==> src/rtl/serial_subtractor_ctrl.sv <==
// Bit-serial subtractor with IDLE/RUN/DONE control.
// One bit per cycle, LSB first; registered result and borrow.
module serial_subtractor_ctrl #(
  parameter int WIDTH = 8
) (
  input  logic             clk,
  input  logic             rst_n,
  input  logic             start,
  input  logic             abort,
  input  logic [WIDTH-1:0] a,
  input  logic [WIDTH-1:0] b,
  output logic             busy,
  output logic             done,
  output logic [WIDTH-1:0] diff,
  output logic             borr_out
);

  localparam int CW = $clog2(WIDTH + 1);

  typedef enum logic [1:0] {
    IDLE = 2'd0,
    RUN  = 2'd1,
    DONE = 2'd2
  } state_t;

  state_t state;
  state_t state_nx;

  logic [WIDTH-1:0] sa;
  logic [WIDTH-1:0] sb;
  logic [WIDTH-1:0] sr;
  logic [CW-1:0]    cnt;
  logic             bin;

  logic load;
  logic step;
  logic last;

  logic x;
  logic y;
  logic d1;
  logic b1;
  logic d;
  logic b2;
  logic bout;

  // Two chained half subtractors: (x - y), then (d1 - bin).
  assign x    = sa[0];
  assign y    = sb[0];
  assign d1   = x ^ y;
  assign b1   = ~x & y;
  assign d    = d1 ^ bin;
  assign b2   = ~d1 & bin;
  assign bout = b1 | b2;

  assign last = (cnt == CW'(WIDTH - 1));

  // Next-state and datapath control.
  always_comb begin
    state_nx = state;
    load     = 1'b0;
    step     = 1'b0;
    unique case (state)
      IDLE: begin
        if (start) begin
          load     = 1'b1;
          state_nx = RUN;
        end
      end
      RUN: begin
        if (abort) begin
          state_nx = IDLE;
        end else begin
          step = 1'b1;
          if (last) state_nx = DONE;
        end
      end
      DONE: state_nx = IDLE;
      default: state_nx = IDLE;
    endcase
  end

  // State register with registered busy/done flags.
  always_ff @(posedge clk) begin
    if (!rst_n) begin
      state <= IDLE;
      busy  <= 1'b0;
      done  <= 1'b0;
    end else begin
      state <= state_nx;
      busy  <= (state_nx != IDLE);
      done  <= (state_nx == DONE);
    end
  end

  // Operand/result shifters, borrow, counter and output registers.
  always_ff @(posedge clk) begin
    if (!rst_n) begin
      sa       <= '0;
      sb       <= '0;
      sr       <= '0;
      cnt      <= '0;
      bin      <= 1'b0;
      diff     <= '0;
      borr_out <= 1'b0;
    end else if (load) begin
      sa  <= a;
      sb  <= b;
      sr  <= '0;
      cnt <= '0;
      bin <= 1'b0;
    end else if (step) begin
      sa  <= sa >> 1;
      sb  <= sb >> 1;
      sr  <= {d, sr[WIDTH-1:1]};
      bin <= bout;
      cnt <= cnt + CW'(1);
      if (last) begin
        diff     <= {d, sr[WIDTH-1:1]};
        borr_out <= bout;
      end
    end
  end

endmodule

==> config.mk <==
export PLATFORM = asap7
export DESIGN_NAME = serial_subtractor_ctrl
export DESIGN_NICKNAME = d
export VERILOG_FILES = /design/src/rtl/serial_subtractor_ctrl.sv
export SDC_FILE = /design/constraint.sdc
export NUM_CORES = 1
export LEC_CHECK = 0
export BUFFER_PORTS_ARGS = -buffer_cell BUFx2_ASAP7_75t_R
export CAP_MARGIN = 20
export CORE_ASPECT_RATIO = 0.75
export CORE_MARGIN = 2.5
export CORE_UTILIZATION = 45
export CORNER = TC
export CTS_CLUSTER_SIZE = 30
export DETAILED_ROUTE_END_ITERATION = 8
export GPL_ROUTABILITY_DRIVEN = 0
export PLACE_DENSITY = 0.66
export SYNTH_ARGS = -nofsm -noshare
export SYNTH_HDL_FRONTEND = slang
export SYNTH_SLANG_ARGS = --single-unit
==> constraint.sdc <==
# times in ps, capacitances in fF
create_clock -name clk -period 320 [get_ports clk]
set_input_delay 64 -clock clk [delete_from_list [all_inputs] [get_ports clk]]
set_output_delay 64 -clock clk [all_outputs]
set_load 2 [all_outputs]
# Yosys cells after proc, flatten, opt, wreduce, memory -nomap -nowiden
# Cells that the tools add are included.
[totals]
ff_bits = 42
in_bits = 20
out_inout_bits = 11
[op_classes]
add_sub_neg = 1
n_eq_ne = 3
n_mux = 12
n_bitwise = 9
reduce_logical = 5
[ops]
columns = ["operator", "n"]
rows = [
  ["8-bit two-way mux", 4],
  ["2-bit two-way mux", 3],
  ["4-bit by 1-bit adder with 4-bit output (second input constant)", 1],
  ["4-bit by 3-bit equality test with 1-bit output (second input constant)", 1],
  ["1-bit two-way mux", 4],
  ["1-bit inverter", 4],
  ["2-bit case mux with 2 select lines", 1],
  ["2-bit nonzero test", 2],
  ["3-bit AND reduction", 1],
  ["1-bit AND", 2],
  ["2-bit by 1-bit equality test with 1-bit output (second input constant)", 1],
  ["2-bit equality test (second input constant)", 1],
  ["2-bit logical NOT", 1],
  ["2-bit OR reduction", 1],
  ["1-bit bitwise XOR", 2],
  ["1-bit OR", 1],
]

# Logic depth before layout (Yosys ltp)
# Gate-level depths: netlist of the first run.
[depth]
word_depth = 5
depth_mapped = 7
ltp_nobuf = 4

# Worst setup path before layout of the first run
# No wires, ideal clock.
[synth_timing]
path_kind = "flip-flop to flip-flop"
start = "reg cnt[0]"
end = "reg diff[7]"
arrival_ps = 213.7
t_required_ps = 299.8
path_slack_ps = 86.1
path_stages_with_launch = 6
cell_sequence = "DFFHQNx1 -> OR3x1 -> OR4x1 -> BUFx6f -> NAND2x1 -> OA211x2"
[synth_between]
elab_chain_len = 2
[synth_rtl]
columns = ["item", "line_no", "text"]
rows = [
  ["start, declared", "32", "logic [CW-1:0] cnt;"],
  ["start signal, assigned", "117", "cnt <= cnt + CW'(1);"],
  ["4-bit by 3-bit equality test with 1-bit output", "56", "assign last = (cnt == CW'(WIDTH - 1));"],
  ["3-bit AND reduction (no source line)", "n/a", ""],
  ["end signal, assigned", "119", "diff <= {d, sr[WIDTH-1:1]};"],
  ["end, declared", "14", "output logic [WIDTH-1:0] diff,"],
]
# Every way passes these cells.
# A chain may end at the register's enable or synchronous reset.

# Worst setup path in the final report of the first run
[layout_timing]
start = "reg state[1]"
end = "reg sb[3]"
[layout_between]
elab_chain_len = 3
[layout_rtl]
columns = ["item", "line_no", "text"]
rows = [
  ["start, declared", "26", "state_t state;"],
  ["start signal, assigned", "90", "state <= state_nx;"],
  ["2-bit by 1-bit equality test with 1-bit output or 2-bit logical NOT (tied branches)", "63", "unique case (state)"],
  ["1-bit two-way mux", "63", ""],
  ["2-bit nonzero test (no source line) or 8-bit two-way mux (tied branches)", "n/a", ""],
  ["end signal, assigned", "114", "sb <= sb >> 1;"],
  ["end, declared", "30", "logic [WIDTH-1:0] sb;"],
]
# Several ways; a longest one is shown, not always the timed one.

==> results.toml, run 1 <==
[outcome]
status = "complete, no violations"

[floorplan]
die-area_sq_um = 163
rows = 24
die_h_um = 11.7
die_width_um = 13.9
io_pins = 31
initial_core_util_pct = 46.8
core_sq_um = 57.4

[critical_path]
required_ps = 374
crit_path_end_kind = "flip-flop"
cp-start-kind = "flip-flop"
crit_arrival_ps = 331
critPathSlowestCell = "AND3x1"
path_class = "reg2reg"
slowest_delay_ps = 70
path_cells = "AND3x1 -> INVx1 -> OA211x2 -> OA21x2"
cp_max_fo = 15

[placed_design]
dp_hpwl_um = 349
pre_cts_slack_ps = 29.5
portBuffers = 30

[power]
p_switching_uw = 70.4
p_clk_share_pct = 31.8
p_int_uw = 226
seqPwrFrac_pct = 54.2
p_leak_uw = 0.0286
p_per_area_mw_per_mm2 = 9710
combPwrFrac_pct = 14.0
ir_drop_mv = 2.56
p_sw_share_pct = 23.7

[hold_path]
holdCritPathClass = "in2reg"

[global_routing]
grt_overflow_total = 0
grt_use_total_pct = 3.64
grt_max_degree = 26
grt_pass1_wl_um = 781
grt_pass1_vias = 1594

[clock_network]
clk_latency_ps = 55
cts_hold_buf = 0
clk_pin_slew_ps = 39
cts_num_sinks = 41
root_buffer = "BUFx2"
h-tree-depth = 2
cts_tree = "done"
clockBufferDepth = 2
post-cts-setup-buffer-count = 0
cts_made_buffers = 5
post_cts_resized = 0

[timing]
finalSetupViolations = 0
fin_ws_ps = 42.9
relSlewSlack_pct = 53.8
tightestPinTransition_ps = 148
max_clock_freq_mhz = 3610
tns_ps = 0
fin_skew_ps = 5.65
min_period_over_period_pct = 86.6
drv_slew = 0
rsz0062_at_grt = "no"
hold_violations = 0
hold_slack_ps = 40.7
layout_min_cycle_time_ps = 277

[synth]
ys_types = 20
yosys.area.top_type_share_pct = 44.5
yosys_most_used_dff = "DFFHQNx1"
synth_cells = 213
yosysTopAreaCell = "DFFHQNx1"
syn_avg_cell_area_sq_um = 0.126
synthTopCellsByArea = "DFFHQNx1 (44%), OA211x2 (13%), AO21x1 (6.8%), OA21x2 (6.5%), INVx1 (6.3%)"
syn_nets = 234
yosysWarnings = 1
ys_ff_latch = 41
synthArstFlopShare_pct = 0
synth.most_common_cell = "DFFHQNx1"
ys_seq_area_share_pct = 44.5
synth_area_sq_um = 26.9
ys_top_cells_by_count = "DFFHQNx1 (41), INVx1 (39), OA211x2 (30), AO21x1 (21), OA21x2 (17)"

[route]
antenna_left = 0
drc = 0
first_pass_iters = 4
wl_per_cell_um = 1.68
avgViaCountPerCell = 6.12
drtIter0Drc = 50
wl_um = 488
num_vias = 1782

[cells_and_area]
areaGrowthSynthToFinish_pct = 13.6
post-route-util_pct = 53.2
diodes = 0
final_nets = 263
drive_gt1_share_pct = 44.4

[run]
max_cap_violations = 0
## cells in the final DEF, fill, tap and decap left out, drive strengths merged, types with 3 or more instances in the layout
cell type,instances
NAND2,13
INV,39
OA211,30
AO21,21
NOR2,8
AND3,3
DFFHQN,41
OA21,17
AND2,14
BUF,45
## cells by family after synthesis
kind of cell               after synthesis  share of synthesized area, %
AOI/OAI and AO/OA                       73                          28.5
DFF                                     41                          44.5
buffers and inverters                   54                          11.6
adders and majority gates                1                         0.760
and+or+nand+nor                         43                          14.1
xor gates and xnor gates                 1                         0.597
## area by class of cell
type / count / area, sq um
fill: 319 / 26.9
sequential: 41 / 12.0
multi-input combinational: 118 / 11.8
timing repair buffer: 37 / 2.80
inverter: 39 / 1.71
tap: 48 / 1.40
clock buffer: 8 / 0.846
## registers in the layout (all words and copies together) (netlist names)
signal / cells
sb: 8
busy: 1
done: 1
bin: 1
cnt: 4
sr: 7
diff: 8
state: 2
sa: 8
borr_out: 1
## per-layer routing
layer,GRT usage [%],routed length [um],up-vias
M1,-,-,756
M2,8.38,212,924
M3,6.17,203,77
M4,1.50,41,25
M5,1.85,31,0
M6,0,0,0
M7,0,0,-
## final timing paths
kind	start	end	slack [ps]	cells after the start
min	a[7]	sa[7]	41	4
min reg2reg	cnt[2]	cnt[2]	65	2
max reg2reg	state[1]	sb[3]	43	4
max	state[1]	sb[3]	43	4
## power groups by stage
stage / Combinational, uW / Sequential, uW / Clock [uW]
3_5_place_dp: 41.5 / 167 / 0
2_1_floorplan: 35.3 / 167 / 0
5_1_grt: 43.9 / 161 / 99.0
6_report: 41.4 / 161 / 94.3
4_1_cts: 41.6 / 161 / 94.5
3_3_place_gp: 41.3 / 167 / 0
## worst max-delay path, delay by kind of cell, from the launching register on
kind	cells	cell delay, ps
compound gates	2	81
simple gates	1	70
flops	1	65
buf+inv	1	56
## stage by stage
step	total power, uW	instance area, sq um	cells
2_1_floorplan	203	26.9	213
3_3_place_gp	209	29.7	283
3_5_place_dp	209	29.7	283
4_1_cts	297	30.5	291
5_1_grt	304	30.5	291
6_report	296	30.5	291
(Power assumes the default switching activity.)
==> inputs of run 2 (changes only) <==
--- a/config.mk
+++ b/config.mk
@@ -13,2 +13,3 @@
 export CORNER = TC
+export CTS_BUF_LIST = BUFx8_ASAP7_75t_R
 export CTS_CLUSTER_SIZE = 30
@@ -17,2 +18,3 @@
 export PLACE_DENSITY = 0.66
+export SLEW_MARGIN = 10
 export SYNTH_ARGS = -nofsm -noshare
--- a/constraint.sdc
+++ b/constraint.sdc
@@ -4,2 +4,2 @@
 set_output_delay 64 -clock clk [all_outputs]
-set_load 2 [all_outputs]
+set_load 10 [all_outputs]
==> run 2 against run 1 <==
Effect of this change:
- first-iteration DRC count is 8.0% higher
- clock skew shrank 2.7 ps
- wire length fell by 0.61%
- die area is the same
- clock power grew 12%
- power increased by 4.8%
- sequential share of layout area decreased by 0.24 points
- cell area grew 0.62%
- global-route usage barely moved
- maximum frequency hardly changed
==> results.toml, run 2 (synthesized netlist as in run 1, its figures left out) <==
[outcome]
status = "complete, no violations"

[clock_network]
cts_made_buffers = 5
clk_latency_ps = 48
root_buffer = "BUFx8"
clockBufferDepth = 2
post_cts_resized = 0
cts_num_sinks = 41
cts_tree = "done"
h-tree-depth = 2
clk_pin_slew_ps = 17
post-cts-setup-buffer-count = 0
cts_hold_buf = 0

[route]
wl_per_cell_um = 1.67
first_pass_iters = 4
num_vias = 1809
antenna_left = 0
drc = 0
avgViaCountPerCell = 6.22
wl_m4_um = 41
drtIter0Drc = 54
dr_wl_m3_um = 200
wl_um = 485
m2Wirelength_um = 212

[power]
p_switching_uw = 72.5
seqPwrFrac_pct = 52.3
p_int_uw = 238
p_sw_share_pct = 23.3
p_per_area_mw_per_mm2 = 10100
p_clk_share_pct = 34.1
power_uw = 311
combPwrFrac_pct = 13.6
p_leak_uw = 0.0289
ir_drop_mv = 3.15

[global_routing]
grt_overflow_total = 0
grt_pass1_wl_um = 775
grt_pass1_vias = 1580
grt_use_total_pct = 3.62
grt_max_degree = 26

[timing]
tns_ps = 0
drv_slew = 0
relSlewSlack_pct = 53.4
min_period_over_period_pct = 86.5
rsz0062_at_grt = "no"
hold_violations = 0
finalSetupViolations = 0
max_clock_freq_mhz = 3610
tightestPinTransition_ps = 149
layout_min_cycle_time_ps = 277
fin_skew_ps = 2.92

[cells_and_area]
areaGrowthSynthToFinish_pct = 14.3
final_area_sq_um = 30.7
instances_no_fill = 291
reg_top3 = "diff (8), sa (8), sb (8)"
final_nets = 263
drive_gt1_share_pct = 44.0
nFillCells = 322
layout_common_cells = "DFFHQNx1 (41), INVx1 (40), OA211x2 (30), BUFx2 (30), AO21x1 (21)"
diodes = 0
layout_commonest_cell = "DFFHQNx1"

[floorplan]
io_pins = 31
die_h_um = 11.7
rows = 24
die_width_um = 13.9
die-area_sq_um = 163
core_sq_um = 57.4
initial_core_util_pct = 46.8

[placed_design]
portBuffers = 30
placed_cell_area_sq_um = 29.7
dp_cells = 283
dp_hpwl_um = 349

[critical_path]
crit_path_end_kind = "flip-flop"
critPathSlowestCell = "AND3x1"
cp-start-kind = "flip-flop"
path_class = "reg2reg"
required_ps = 365
cp_max_fo = 15
critPathBufInv = 1
slowest_delay_ps = 70
r2r-start = "state[0]"
cp-startpoint = "state[0]"
critPathTopFamily = "compound AO/OA/AOI/OAI gates"
crit_arrival_ps = 322
path_cells = "AND3x1 -> INVx1 -> OA211x2 -> OA21x2"

[hold_path]
hp-start = "a[7]"
holdCritPathClass = "in2reg"

[run]
max_cap_violations = 0
run 2: per-stage QoR:
| stage | hold WS, ps | utilization, % | setup WS, ps |
|---|---|---|---|
| floorplan | 63.9 | - | 86.1 |
| global placement | 65.9 | 51.7 | 34.2 |
| detailed placement | 66.2 | 51.7 | 29.5 |
| CTS | 54.6 | 53.5 | 44.8 |
| global route | 54.1 | 53.5 | 31.9 |
| finish | 54.7 | 53.5 | 43.1 |
run 2: cell type report:
cell class	instances	area (sq um)	area share, %
inverters	39	1.71	5.56
well taps	48	1.40	4.56
flip-flops and latches	41	12.0	38.9
clock buffers	5	0.875	2.85
clock inverters	3	0.160	0.522
repair buffers	37	2.80	9.12
multi-input cells	118	11.8	38.5
run 2: power groups by stage:
stage,Sequential (uW),Combinational [uW],Clock (uW)
floorplan,167,36.2,0
global placement,167,42.2,0
detailed placement,167,42.3,0
CTS,163,42.4,107
global route,163,44.6,112
finish,162,42.2,106
run 2: routing by layer:
metal	up-vias	track usage (%)	share of wire, %
M1	756	-	-
M2	947	8.46	44
M3	84	6.00	41
M4	22	1.50	8.5
M5	0	1.85	6.2
M6	0	0	0
M7	-	0	0
run 2: worst paths after layout:
path | end | slack [ps] | depth (start not counted)
worst min register to register | cnt[2] | 66 | 2
worst max-delay path | sb[3] | 43 | 4
worst max register to register | sb[3] | 43 | 4
worst min-delay path | sa[7] | 55 | 4
run 2: worst min-delay path: stages:
cell and delay (ps):
BUFx2 15, NAND2x1 11, OA21x2 18, NOR2x1 8
==> inputs of run 3 (changes only) <==
PLACE_DENSITY = 0.69   (was 0.66)
==> run 3 against run 2 <==
Effect of this change:
- clock skew down 0.96 ps
- sequential share of layout area up 0.13 points
- setup slack better by 23 ps
- hold slack better by 1.2 ps
==> results.toml, run 3 (synthesized netlist as in run 1, its figures left out) <==
[placed_design]
dp_cells = 283
portBuffers = 30
dp_hpwl_um = 356

[timing]
finalSetupViolations = 0
rsz0062_at_grt = "no"
drv_slew = 0
fin_skew_ps = 1.95
max_clock_freq_mhz = 3940
relSlewSlack_pct = 72.4
layout_min_cycle_time_ps = 254
hold_violations = 0
tns_ps = 0
tightestPinTransition_ps = 88.2
min_period_over_period_pct = 79.4

[power]
ir_drop_mv = 2.65
p_leak_uw = 0.0288
p_per_area_mw_per_mm2 = 9990

[route]
wl_um = 485
drtIter0Drc = 72
drc = 0
avgViaCountPerCell = 6.19
wl_per_cell_um = 1.68
antenna_left = 0
num_vias = 1790
first_pass_iters = 2

[floorplan]
io_pins = 31
initial_core_util_pct = 46.8
die_h_um = 11.7
die_width_um = 13.9
rows = 24
die-area_sq_um = 163
core_sq_um = 57.4

[global_routing]
grt_max_degree = 26
grt_overflow_total = 0
top_usage_layer = "M2"
grt_util_m4_pct = 1.28
gr-usage-m2_pct = 8.32
grt_pass1_wl_um = 785
grt_use_total_pct = 3.75
grt_pass1_vias = 1664
gr-usage-m3_pct = 6.71

[critical_path]
path_class = "reg2reg"
crit_path_end_kind = "flip-flop"
cp-start-kind = "flip-flop"
crit_arrival_ps = 297
cp_max_fo = 12
required_ps = 363

[clock_network]
root_buffer = "BUFx8"
cts_num_sinks = 41
clk_latency_ps = 47
cts_made_buffers = 5
clockBufferDepth = 2
post_cts_resized = 0
cts_tree = "done"
cts_hold_buf = 0
post-cts-setup-buffer-count = 0
clk_pin_slew_ps = 15
h-tree-depth = 2

[cells_and_area]
layout_commonest_cell = "DFFHQNx1"
areaGrowthSynthToFinish_pct = 13.9
drive_gt1_share_pct = 44.0
reg_top3 = "diff (8), sa (8), sb (8)"
layout_common_cells = "DFFHQNx1 (41), INVx1 (39), OA211x2 (30), BUFx2 (30), AO21x1 (21)"
final_nets = 263
instances_no_fill = 289
diodes = 0

[run]
max_cap_violations = 0

[hold_path]
holdCritPathClass = "in2reg"

[outcome]
status = "complete, no violations"
[run 3: changes by cell type in the layout (fill, tap and decap cells not counted)]
cell and delta:
INVx1 -1, INVx2 -1
[run 3: path summary, 6_finish.rpt]
| path | slack (ps) | cells after the start | end | start |
|---|---|---|---|---|
| hold / removal | 56 | 4 | sa[7] | a[7] |
| setup reg to reg | 66 | 4 | sb[0] | state[1] |
| setup / recovery | 66 | 4 | sb[0] | state[1] |
| hold reg to reg | 67 | 2 | cnt[2] | cnt[2] |
[run 3: per-stage QoR]
step                setup WS, ps  hold WS (ps)  total power, uW  instance area, sq um  utilization (%)
floorplan                   86.1          63.9              203                  26.9                -
global placement            64.7          66.1              209                  29.7             51.7
detailed placement          60.6          66.3              210                  29.7             51.7
CTS                         68.0          55.5              308                  30.6             53.3
global route                54.6          56.9              315                  30.6             53.3
finish                      66.0          55.9              306                  30.6             53.3
[run 3: routing by layer]
| metal | routed length (um) | share of wire (%) |
|---|---|---|
| M2 | 210 | 43 |
| M3 | 208 | 43 |
| M4 | 33 | 6.8 |
| M5 | 33 | 6.8 |
| M6 | 0 | 0 |
| M7 | 0 | 0 |
[run 3: cell type report]
cell class,instances,area (sq um)
fill,316,26.8
multi-input combinational,118,11.8
clock inverter,1,0.0583
timing repair buffer,37,2.80
inverter,39,1.71
tap,48,1.40
clock buffer,5,0.875
sequential,41,12.0
[run 3: critical path, cell delays in order, from the launching register on]
cell	delay, ps
DFFHQNx1	63
AND3x1	60
INVx1	48
OA211x2	53
OA21x2	24
[run 3: power breakdown]
| part | switching, uW | internal, uW | total (uW) |
|---|---|---|---|
| Combinational | 19.3 | 22.8 | 42.1 |
| Clock | 46.9 | 54.1 | 101 |
| Sequential | 2.48 | 160 | 163 |
